## src/rtl/sipo_deser_if.sv

```systemverilog
// Serial bit stream in, word handshake out, overrun status and clear.
// The master drives the bit stream and consumes words; the deserializer is the slave.
interface sipo_deser_if #(
   parameter int WIDTH = 4
);
   logic             serial_in;
   logic             bit_valid;
   logic             frame_start;
   logic [WIDTH-1:0] word_out;
   logic             word_valid;
   logic             word_ready;
   logic             busy;
   logic             overrun;
   logic             overrun_clr;

   modport master (
      output serial_in, bit_valid, frame_start, word_ready, overrun_clr,
      input  word_out, word_valid, busy, overrun
   );

   modport slave (
      input  serial_in, bit_valid, frame_start, word_ready, overrun_clr,
      output word_out, word_valid, busy, overrun
   );
endinterface

```

## src/rtl/sipo_deser.sv

```systemverilog
// LSB-first serial-to-parallel deserializer with framed input, a one-word
// holding register on a valid/ready handshake, and a sticky overrun flag.
module sipo_deser #(
   parameter int WIDTH = 4
) (
   input  logic         clk,
   input  logic         reset,
   sipo_deser_if.slave  bus
);
   localparam int CW = $clog2(WIDTH + 1);

   typedef enum logic {IDLE, SHIFT} state_t;

   state_t           state;
   logic [CW-1:0]    cnt;
   logic [WIDTH-1:0] sh;
   logic [WIDTH-1:0] word_q;
   logic             valid_q;
   logic             busy_q;
   logic             overrun_q;

   logic [WIDTH-1:0] sh_next;
   logic             complete;
   logic             consume;

   always_comb begin
      sh_next  = {bus.serial_in, sh[WIDTH-1:1]};
      // A frame_start bit is always bit 0, so it can never complete a word.
      complete = bus.bit_valid && !bus.frame_start && (state == SHIFT) &&
                 (cnt == CW'(WIDTH - 1));
      consume  = valid_q && bus.word_ready;
   end

   always_ff @(posedge clk or posedge reset) begin
      if (reset) begin
         state     <= IDLE;
         cnt       <= '0;
         sh        <= '0;
         word_q    <= '0;
         valid_q   <= 1'b0;
         busy_q    <= 1'b0;
         overrun_q <= 1'b0;
      end else begin
         if (bus.bit_valid && bus.frame_start) begin
            sh     <= sh_next;
            cnt    <= CW'(1);
            state  <= SHIFT;
            busy_q <= 1'b1;
         end else if (bus.bit_valid && state == SHIFT) begin
            sh <= sh_next;
            if (complete) begin
               cnt    <= '0;
               state  <= IDLE;
               busy_q <= 1'b0;
            end else begin
               cnt <= cnt + CW'(1);
            end
         end

         // Clear first so that a same-edge overrun set takes priority.
         if (bus.overrun_clr)
            overrun_q <= 1'b0;

         if (complete) begin
            if (!valid_q || bus.word_ready) begin
               word_q  <= sh_next;
               valid_q <= 1'b1;
            end else begin
               overrun_q <= 1'b1;
            end
         end else if (consume) begin
            valid_q <= 1'b0;
         end
      end
   end

   assign bus.word_out   = word_q;
   assign bus.word_valid = valid_q;
   assign bus.busy       = busy_q;
   assign bus.overrun    = overrun_q;
endmodule

```

## src/flat_wrapper.sv

```systemverilog
// flat-port wrapper written by rule: the top's interface ports become plain ports
module sipo_deser_flat 
#(
   parameter int WIDTH = 4
)
  (clk, reset, bus_serial_in, bus_bit_valid, bus_frame_start, bus_word_ready, bus_overrun_clr, bus_word_out, bus_word_valid, bus_busy, bus_overrun);
  sipo_deser_if #(.WIDTH(WIDTH)) bus_i ();
  input  logic clk;
  input  logic reset;
  input wire logic [$bits(bus_i.serial_in)-1:0] bus_serial_in;
  input wire logic [$bits(bus_i.bit_valid)-1:0] bus_bit_valid;
  input wire logic [$bits(bus_i.frame_start)-1:0] bus_frame_start;
  input wire logic [$bits(bus_i.word_ready)-1:0] bus_word_ready;
  input wire logic [$bits(bus_i.overrun_clr)-1:0] bus_overrun_clr;
  output wire logic [$bits(bus_i.word_out)-1:0] bus_word_out;
  output wire logic [$bits(bus_i.word_valid)-1:0] bus_word_valid;
  output wire logic [$bits(bus_i.busy)-1:0] bus_busy;
  output wire logic [$bits(bus_i.overrun)-1:0] bus_overrun;
  assign bus_i.serial_in = bus_serial_in;
  assign bus_i.bit_valid = bus_bit_valid;
  assign bus_i.frame_start = bus_frame_start;
  assign bus_i.word_ready = bus_word_ready;
  assign bus_i.overrun_clr = bus_overrun_clr;
  assign bus_word_out = bus_i.word_out;
  assign bus_word_valid = bus_i.word_valid;
  assign bus_busy = bus_i.busy;
  assign bus_overrun = bus_i.overrun;
  sipo_deser #(.WIDTH(WIDTH)) u_core (.clk(clk), .reset(reset), .bus(bus_i));
endmodule
```

## config.mk

```make
export PLATFORM = ihp-sg13g2
export DESIGN_NAME = sipo_deser_flat
export DESIGN_NICKNAME = d
export VERILOG_FILES = /design/src/rtl/sipo_deser_if.sv /design/src/rtl/sipo_deser.sv /design/src/flat_wrapper.sv
export SDC_FILE = /design/constraint.sdc
export NUM_CORES = 1
export LEC_CHECK = 0
export BUFFER_PORTS_ARGS = -buffer_cell sg13g2_buf_2
export CAP_MARGIN = 20
export CORE_AREA = 18 18 81 84
export CTS_CLUSTER_DIAMETER = 150
export DETAILED_ROUTE_END_ITERATION = 8
export DIE_AREA = 0 0 99 102
export PLACE_DENSITY = 0.53
export SLEW_MARGIN = 30
export SYNTH_ARGS = -nofsm -noshare
export SYNTH_HDL_FRONTEND = slang
export SYNTH_SLANG_ARGS = --single-unit
```

## constraint.sdc

```tcl
create_clock -name clk -period 1.2 [get_ports clk]
set_clock_uncertainty 0.1 [all_clocks]
set_input_delay 0.24 -clock clk [delete_from_list [all_inputs] [get_ports clk]]
set_output_delay 0.24 -clock clk [all_outputs]
set_load 0.05 [all_outputs]
```

==> flow_summary_export.csv, run 1 <==
group,metric,value,unit
timing,rsz0062_at_grt,"no",
status,status,"finished, final reports clean",
final_layout,final_area,1150,um^2
final_layout,post-route-util,28.6,%
clocking,cts_hold_buf,0,
placed_design,port_buffers,13,
floorplanning,core_area,4010,um^2
power_and_ir_drop,netSwitchingFraction,25.5,%
floorplanning,dieHeight,102,um
global_route,antenna_found_initial,0,
clocking,clockBufferDepth,2,
timing,final_max_slew_viol_count,0,
timing,final.setup.tns,0,ps
final_layout,instances_no_fill,59,
floorplanning,fp.dieW,99,um
synth,synth-xor-area-share,0,%
route,wl_per_cell,25.7,um
route,routed_via_density,5.73,
final_layout,fillerInstances,278,
min_path,worstHoldEndpoint,"u_core.cnt[2]$_DFFE_PP0P_",
power_and_ir_drop,power_frac_clock,11.4,%
final_layout,n_antenna_cell,0,
min_path,min_path_type,"in -> reg",
global_route,grt_max_degree,8,
synth,synth_cell_type_count,14,
clocking,cts_resized,0,
route,wl_metal2,778,um
placed_design,pre_cts_ws,114,ps
worst_setup_path,cp-start-kind,"flop",
power_and_ir_drop,p_seq_share,63.2,%
timing,worstMarginPinSlew,279,ps
power_and_ir_drop,p_switching,309,uW
timing,fmax,1020,MHz
timing,fin_crit_sh,81.4,%
worst_setup_path,rr_worst_depth,3,
route,drc,0,
worst_setup_path,arrival,930,ps
placed_design,dp_hpwl,1.26,mm
clocking,cts_tree,"built",
worst_setup_path,critPathKind,"reg -> reg",
worst_setup_path,startpoint,"u_core.cnt[1]$_DFFE_PP0P_",
power_and_ir_drop,share_comb_of_total_power,25.4,%
timing,period_minus_slack,976,ps
timing,setup-violations-final,0,
route,drt.antenna.violating_nets,0,
floorplanning,tap_cells,0,
route,wl_metal4,0,um
synth,yosys.area_share.simple,10.5,%
placed_design,dpl_cell_area,1110,um^2
final_layout,fin_nets,67,
route,dr.max_layer_used,"Metal3",
power_and_ir_drop,max-vdd-ir-drop,1.89,mV
clocking,numCtsBuffers,3,
global_route,grt_overflow,0,
final_layout,final_common_cell,"buf_2",
final_layout,syn2layout_area_growth,16.2,%
synth,syn_nets,49,
clocking,cts_root_buf,"buf_2",
floorplanning,die-area,10100,um^2
synth,ys_seq_area_share,64.5,%
synth,yosysWarnings,1,
floorplanning,start_util,24.6,%
global_route,grt_pass1_wl,2.47,mm
synth,synth-compound-area-share,7.17,%
route,num_vias,338,
floorplanning,io_pins,14,
final_layout,final_cell_mix,"buf_2 (16), dfrbpq_1 (13), mux2_1 (8), inv_1 (4), o21ai_1 (3)",
clocking,clk_pin_slew,80,ps
worst_setup_path,required,1160,ps
power_and_ir_drop,p_int,902,uW
global_route,grt_pass1_vias,392,
route,drt_iter0_drc,8,
final_layout,drive_gt1_share,33.9,%
final_layout,seq_area,637,um^2
timing,fin_ws,224,ps
worst_setup_path,r2r_setup_slack,220,ps
min_path,min_from,"bus_bit_valid",
worst_setup_path,critPathMaxFanout,4,
timing,drv_fanout,0,
worst_setup_path,r2r_start,"u_core.cnt[1]$_DFFE_PP0P_",
synth,postSynthAreaPerCell,23.5,um^2
timing,relSlewSlack,88.9,%
min_path,hold_depth,2,
power_and_ir_drop,p_per_area,1060,nW/um^2
clocking,h-tree-depth,1,
route,wirelength,1.52,mm
placed_design,finalWeightedCongestion,0.458,
run,cap_violations,0,
timing,hold_ws,129,ps
floorplanning,rows,17,
synth,syn_inst,42,
route,wl_metal3,740,um
power_and_ir_drop,power.total,1.21,mW
synth,synth_seq_cells,13,
clocking,clock_sinks,13,
route,dr.pass1.iters,2,
synth,synthMuxAreaShare,14.7,%
worst_setup_path,cp-end-kind,"flop",
worst_setup_path,reg2reg_to,"u_core.bus.word_out[2]$_DFFE_PP0P_",
placed_design,dp_cells,55,
synth,synth_comb_area_leader,"multiplexers",
synth,syn-cell-area,987,um^2
clocking,worst_skew_pair.late_latency,170,ps
final_layout,multiInputGateArea,319,um^2
timing,finalHoldViolations,0,
power_and_ir_drop,p_leak,184,nW
global_route,grt_usage,2.29,%
clocking,cts_setup_buffers,0,
[worst max-delay path, stage by stage (launching register included)]
cell and delay [ps]:
dfrbpq_1 220, nor2b_2 130, and4_1 240, mux2_1 180
[worst max-delay path by stage]
stage / end / cells after the start
after floorplan: u_core.bus.word_out[0]$_DFFE_PP0P_ / 4
after global placement: u_core.bus.word_out[2]$_DFFE_PP0P_ / 4
after CTS: u_core.bus.word_out[1]$_DFFE_PP0P_ / 3
after detailed placement: u_core.bus.word_out[1]$_DFFE_PP0P_ / 4
after global routing: u_core.bus.word_out[2]$_DFFE_PP0P_ / 3
final: u_core.bus.word_out[2]$_DFFE_PP0P_ / 3
[metal layers]
metal	global-route usage [%]	vias up
Metal1	-	188
Metal2	5.12	150
Metal3	4.12	0
Metal4	0	0
Metal5	0	-
[synth_stat cells]
library cell | count | share of area [%]
nand3_1 | 1 | 0.92
and2_2 | 1 | 1.1
dfrbpq_1 | 13 | 65
inv_1 | 3 | 1.7
nand2_1 | 1 | 0.74
nand2b_1 | 2 | 1.8
nor2b_2 | 2 | 2.6
mux2_1 | 8 | 15
buf_4 | 1 | 1.5
a21o_1 | 2 | 2.6
and2_1 | 2 | 1.8
o21ai_1 | 3 | 2.8
a21oi_1 | 2 | 1.8
and4_1 | 1 | 1.5
[registers in the layout, summed over array words and instances, names as in the netlist]
| name | flops |
|---|---|
| u_core.state | 1 |
| u_core.bus.word_valid | 1 |
| u_core.bus.overrun | 1 |
| u_core.cnt | 3 |
| u_core.bus.word_out | 4 |
| u_core.sh | 3 |
[kinds of logic (layout without fill, tap and decap cells)]
| family | after synthesis | in the layout |
|---|---|---|
| AO/OA/AOI/OAI | 7 | 7 |
| buffers and inverters | 4 | 21 |
| AND/OR/NAND/NOR | 10 | 10 |
| flip-flops | 13 | 13 |
| multiplexers | 8 | 8 |
[cell type report]
type	count	area share (%)
clock buffer	3	2.37
multi-input combinational	25	27.8
inverter	3	1.42
timing repair buffer	14	12.3
sequential	13	55.5
clock inverter	1	0.475
[power groups by stage]
stage                     clock network, mW  logic [mW]  registers [mW]
after floorplan                           0       0.104           0.893
after global placement                    0       0.313           0.780
after detailed placement                  0       0.314           0.780
after CTS                             0.146       0.315           0.768
after global routing                  0.162       0.328           0.776
final                                 0.138       0.308           0.766
Power figures use the tool's default switching activity.
==> inputs of run 2 (changes only) <==
==> constraint.sdc (replaced) <==
create_clock -name clk -period 1.01 [get_ports clk]
set_clock_uncertainty 0.1 [all_clocks]
set_input_delay 0.202 -clock clk [delete_from_list [all_inputs] [get_ports clk]]
set_output_delay 0.202 -clock clk [all_outputs]
set_load 0.05 [all_outputs]
==> flow_summary_export.csv, run 2 (synthesized netlist as in run 1, its figures left out) <==
group,metric,value,unit
placed_design,dpl_cell_area,1130,um^2
power_and_ir_drop,power.total,1.44,mW
timing,hold_ws,119,ps
placed_design,pre_cts_ws,-14.2,ps
final_layout,instances_no_fill,63,
worst_setup_path,crit_family,"simple AND/OR/NAND/NOR gates",
route,dr.pass1.iters,2,
timing,final.setup.tns,0,ps
clocking,clk_pin_slew,70,ps
final_layout,largest_reg_flops,4,
worst_setup_path,r2r_start,"u_core.state$_DFFE_PP0P_",
route,wirelength,1.50,mm
route,drt_iter0_drc,5,
clocking,cts_tree,"built",
min_path,min_from,"bus_overrun_clr",
min_path,min_path_type,"in -> reg",
worst_setup_path,startpoint,"u_core.state$_DFFE_PP0P_",
floorplanning,core_area,4010,um^2
worst_setup_path,endpoint,"u_core.bus.word_out[1]$_DFFE_PP0P_",
route,drc,0,
worst_setup_path,slowest_delay,210,ps
timing,fmax,1060,MHz
route,wl_metal3,713,um
timing,period_minus_slack,944,ps
worst_setup_path,r2r_setup_slack,70,ps
floorplanning,io_pins,14,
worst_setup_path,cp_num_cells,3,
global_route,grt_pass1_vias,380,
worst_setup_path,arrival,900,ps
floorplanning,tap_cells,0,
clocking,cts_resized,0,
final_layout,final_common_cell,"buf_2",
final_layout,final_area,1170,um^2
placed_design,dp_hpwl,1.20,mm
timing,fin_crit_sh,93.4,%
final_layout,drive_gt1_share,36.5,%
worst_setup_path,cp_num_buf_inv,0,
final_layout,final_cell_mix,"buf_2 (17), dfrbpq_1 (11), mux2_1 (8), inv_1 (4), buf_1 (4)",
placed_design,finalWeightedCongestion,0.459,
floorplanning,dieHeight,102,um
clocking,clock_sinks,13,
power_and_ir_drop,p_per_area,1240,nW/um^2
route,wl_per_cell,23.7,um
timing,rsz0062_at_grt,"no",
worst_setup_path,critPathKind,"reg -> reg",
final_layout,n_antenna_cell,0,
clocking,cts_root_buf,"buf_2",
global_route,grt_max_degree,9,
route,routed_via_density,5.49,
worst_setup_path,path_cells,"and2_2 > and4_2 > mux2_1",
clocking,numCtsBuffers,3,
floorplanning,rows,17,
placed_design,dp_cells,59,
final_layout,syn2layout_area_growth,18.2,%
route,drt.antenna.violating_nets,0,
timing,worstMarginPinSlew,165,ps
global_route,grt_pass1_wl,2.30,mm
worst_setup_path,cp_slowest_cell,"dfrbpq_2",
clocking,cts_hold_buf,0,
global_route,grt_usage,2.18,%
worst_setup_path,critPathMaxFanout,5,
clocking,clockBufferDepth,2,
timing,final_max_slew_viol_count,0,
global_route,grt_overflow,0,
timing,relSlewSlack,93.4,%
timing,fin_ws,66.3,ps
floorplanning,fp.dieW,99,um
worst_setup_path,required,970,ps
route,wl_metal2,781,um
worst_setup_path,reg2reg_to,"u_core.bus.word_out[1]$_DFFE_PP0P_",
worst_setup_path,rr_worst_depth,3,
clocking,worst_skew_pair.late_latency,170,ps
timing,drv_fanout,0,
clocking,cts_setup_buffers,0,
timing,setup-violations-final,0,
worst_setup_path,cp-end-kind,"flop",
worst_setup_path,cp-start-kind,"flop",
floorplanning,die-area,10100,um^2
power_and_ir_drop,p_leak,181,nW
final_layout,fin_nets,71,
clocking,h-tree-depth,1,
status,status,"finished, final reports clean",
placed_design,port_buffers,13,
min_path,hold_depth,3,
timing,finalHoldViolations,0,
power_and_ir_drop,max-vdd-ir-drop,5.66,mV
floorplanning,start_util,24.6,%
route,wl_metal4,0,um
final_layout,post-route-util,29.1,%
global_route,antenna_found_initial,0,
run,cap_violations,0,
route,num_vias,346,
-- run 2: per-layer routing --
layer | vias to the layer above | track usage (%) | part of all wire [%]
Metal1 | 194 | - | -
Metal3 | 0 | 3.86 | 48
Metal5 | - | 0 | 0
Metal2 | 152 | 4.94 | 52
Metal4 | 0 | 0 | 0
-- run 2: worst register-to-register path, stage delays in order, from the launching register on --
cell and delay [ps]:
dfrbpq_2 210, and2_2 130, and4_2 210, mux2_1 180
-- run 2: area by class of cell --
class                   count  area, um^2
fillers                   278        2840
flip-flops and latches     13         640
clock buffers               3        27.2
multi-input cells          25         321
repair buffers             18         156
inverters                   3        16.3
clock inverters             1        5.44
-- run 2: worst min-delay path by stage --
stage	slack (ps)	end
CTS	120	u_core.bus.overrun$_DFF_PP0_
finish	120	u_core.bus.overrun$_DFF_PP0_
global placement	170	u_core.cnt[2]$_DFFE_PP0P_
global route	110	u_core.sh[3]$_DFFE_PP0P_
floorplan	150	u_core.cnt[2]$_DFFE_PP0P_
detailed placement	170	u_core.cnt[2]$_DFFE_PP0P_
-- run 2: where the power goes --
group,internal [mW],switching (mW)
registers,0.866,0.0460
clock network,0.0627,0.100
logic,0.148,0.220
total,1.08,0.366
==> inputs of run 3 (changes only) <==
==> constraint.sdc (replaced) <==
create_clock -name clk -period 1.01 [get_ports clk]
set_clock_uncertainty 0.1 [all_clocks]
set_input_delay 0.202 -clock clk [delete_from_list [all_inputs] [get_ports clk]]
set_output_delay 0.202 -clock clk [all_outputs]
set_load 0.01 [all_outputs]
==> flow_summary_export.csv, run 3 (synthesized netlist as in run 1, its figures left out) <==
group,metric,value,unit
status,status,"finished, final reports clean",
worst_setup_path,path_cells,"and2_2 > and4_2 > mux2_1",
worst_setup_path,cp-start-kind,"flop",
timing,final_max_slew_viol_count,0,
global_route,grt_max_degree,8,
route,wl_metal4,0,um
timing,setup-violations-final,0,
worst_setup_path,startpoint,"u_core.state$_DFFE_PP0P_",
floorplanning,rows,17,
worst_setup_path,reg2reg_to,"u_core.bus.word_out[1]$_DFFE_PP0P_",
final_layout,syn2layout_area_growth,18.7,%
timing,worstMarginPinSlew,192,ps
final_layout,drive_gt1_share,34.4,%
power_and_ir_drop,p_per_area,1120,nW/um^2
worst_setup_path,cp-end-kind,"flop",
route,wl_metal2,735,um
power_and_ir_drop,p_seq_share,69.1,%
placed_design,dpl_cell_area,1140,um^2
clocking,cts_root_buf,"buf_2",
clocking,clockBufferDepth,2,
worst_setup_path,r2r_setup_slack,70,ps
worst_setup_path,cp_num_cells,3,
final_layout,fin_nets,72,
placed_design,finalWeightedCongestion,0.459,
final_layout,post-route-util,29.2,%
floorplanning,tap_cells,0,
floorplanning,die-area,10100,um^2
timing,fmax,1060,MHz
worst_setup_path,r2r_start,"u_core.state$_DFFE_PP0P_",
final_layout,fillerInstances,278,
floorplanning,dieHeight,102,um
worst_setup_path,critPathKind,"reg -> reg",
route,wirelength,1.52,mm
timing,finalHoldViolations,0,
global_route,grt_overflow,0,
timing,relSlewSlack,92.4,%
global_route,grt_usage,2.28,%
clocking,cts_hold_buf,0,
final_layout,final_common_cell,"buf_2",
clocking,worst_skew_pair.late_latency,170,ps
timing,rsz0062_at_grt,"no",
clocking,cts_tree,"built",
floorplanning,fp.dieW,99,um
floorplanning,core_area,4010,um^2
placed_design,dp_cells,60,
worst_setup_path,required,970,ps
power_and_ir_drop,share_comb_of_total_power,18.4,%
clocking,cts_setup_buffers,0,
worst_setup_path,slowest_delay,220,ps
power_and_ir_drop,p_int,1.07,mW
timing,period_minus_slack,945,ps
floorplanning,io_pins,14,
clocking,clock_sinks,13,
power_and_ir_drop,p_switching,239,uW
final_layout,largest_reg_flops,4,
clocking,clk_pin_slew,70,ps
worst_setup_path,endpoint,"u_core.bus.word_out[1]$_DFFE_PP0P_",
global_route,grt_pass1_wl,2.40,mm
worst_setup_path,critPathMaxFanout,5,
timing,fin_ws,65.4,ps
worst_setup_path,arrival,910,ps
timing,hold_ws,113,ps
route,drc,0,
power_and_ir_drop,power_frac_clock,12.5,%
route,routed_via_density,5.69,
route,num_vias,364,
route,wl_per_cell,23.8,um
route,drt_iter0_drc,14,
final_layout,n_antenna_cell,0,
clocking,numCtsBuffers,3,
route,wl_metal3,786,um
final_layout,final_area,1170,um^2
run,cap_violations,0,
power_and_ir_drop,netSwitchingFraction,18.2,%
timing,fin_crit_sh,93.5,%
floorplanning,start_util,24.6,%
final_layout,instances_no_fill,64,
worst_setup_path,crit_family,"simple AND/OR/NAND/NOR gates",
worst_setup_path,cp_slowest_cell,"dfrbpq_2",
worst_setup_path,cp_num_buf_inv,0,
route,dr.pass1.iters,3,
final_layout,final_cell_mix,"buf_2 (17), dfrbpq_1 (12), mux2_1 (8), buf_1 (5), inv_1 (4)",
route,drt.antenna.violating_nets,0,
placed_design,port_buffers,13,
timing,drv_fanout,0,
min_path,min_path_type,"in -> reg",
clocking,h-tree-depth,1,
placed_design,dp_hpwl,1.27,mm
global_route,antenna_found_initial,0,
global_route,grt_pass1_vias,416,
power_and_ir_drop,max-vdd-ir-drop,5.36,mV
placed_design,pre_cts_ws,-8.86,ps
min_path,min_from,"bus_overrun_clr",
power_and_ir_drop,p_leak,181,nW
worst_setup_path,rr_worst_depth,3,
[run 3: changes by cell type in the layout (fill, tap and decap cells not counted)]
| cell | delta |
|---|---|
| buf_1 | +1 |
| dfrbpq_1 | +1 |
| dfrbpq_2 | -1 |
[run 3: worst min-delay path by stage]
stage / end / cells past startpoint / slack (ps)
final: u_core.bus.overrun$_DFF_PP0_ / 3 / 110
after global routing: u_core.sh[3]$_DFFE_PP0P_ / 2 / 100
after CTS: u_core.sh[3]$_DFFE_PP0P_ / 2 / 110
after detailed placement: u_core.cnt[0]$_DFFE_PP0P_ / 2 / 180
after global placement: u_core.cnt[2]$_DFFE_PP0P_ / 2 / 170
after floorplan: u_core.cnt[2]$_DFFE_PP0P_ / 2 / 150
[run 3: worst register-to-register path, stage by stage (launching register included)]
cell	delay [ps]
dfrbpq_2	220
and2_2	130
and4_2	210
mux2_1	170
[run 3: power by group through the flow]
stage	clock, mW	combinational, mW	sequential (mW)
after floorplan	0	0.124	0.932
after CTS	0.170	0.250	0.910
after global routing	0.188	0.267	0.921
after detailed placement	0	0.250	0.922
final	0.164	0.242	0.907
after global placement	0	0.249	0.924
[run 3: cell type report]
type / count / area [um^2] / area share [%]
clock buffer: 3 / 27.2 / 2.32
clock inverter: 1 / 5.44 / 0.464
inverter: 3 / 16.3 / 1.39
multi-input combinational: 25 / 321 / 27.4
sequential: 13 / 639 / 54.5
timing repair buffer: 19 / 163 / 13.9
[run 3: timing repair]
| action | in CTS | in global routing |
|---|---|---|
| gates resized for setup | 1 | 1 |
| endpoints found under the setup margin | 1 | 4 |
| pin swaps | 0 | 0 |
[run 3: metrics by stage]
step / total power, mW / TNS, ps
after global placement: 1.17 / 0
final: 1.31 / 0
after CTS: 1.33 / 0
after detailed placement: 1.17 / -17.4
after floorplan: 1.06 / 0
after global routing: 1.38 / 0
[run 3: layer usage]
layer | vias to the layer above | part of all wire, % | GRT usage, %
Metal4 | 0 | 0 | 0
Metal2 | 166 | 48 | 4.70
Metal5 | - | 0 | 0
Metal3 | 0 | 52 | 4.42
Metal1 | 198 | - | -
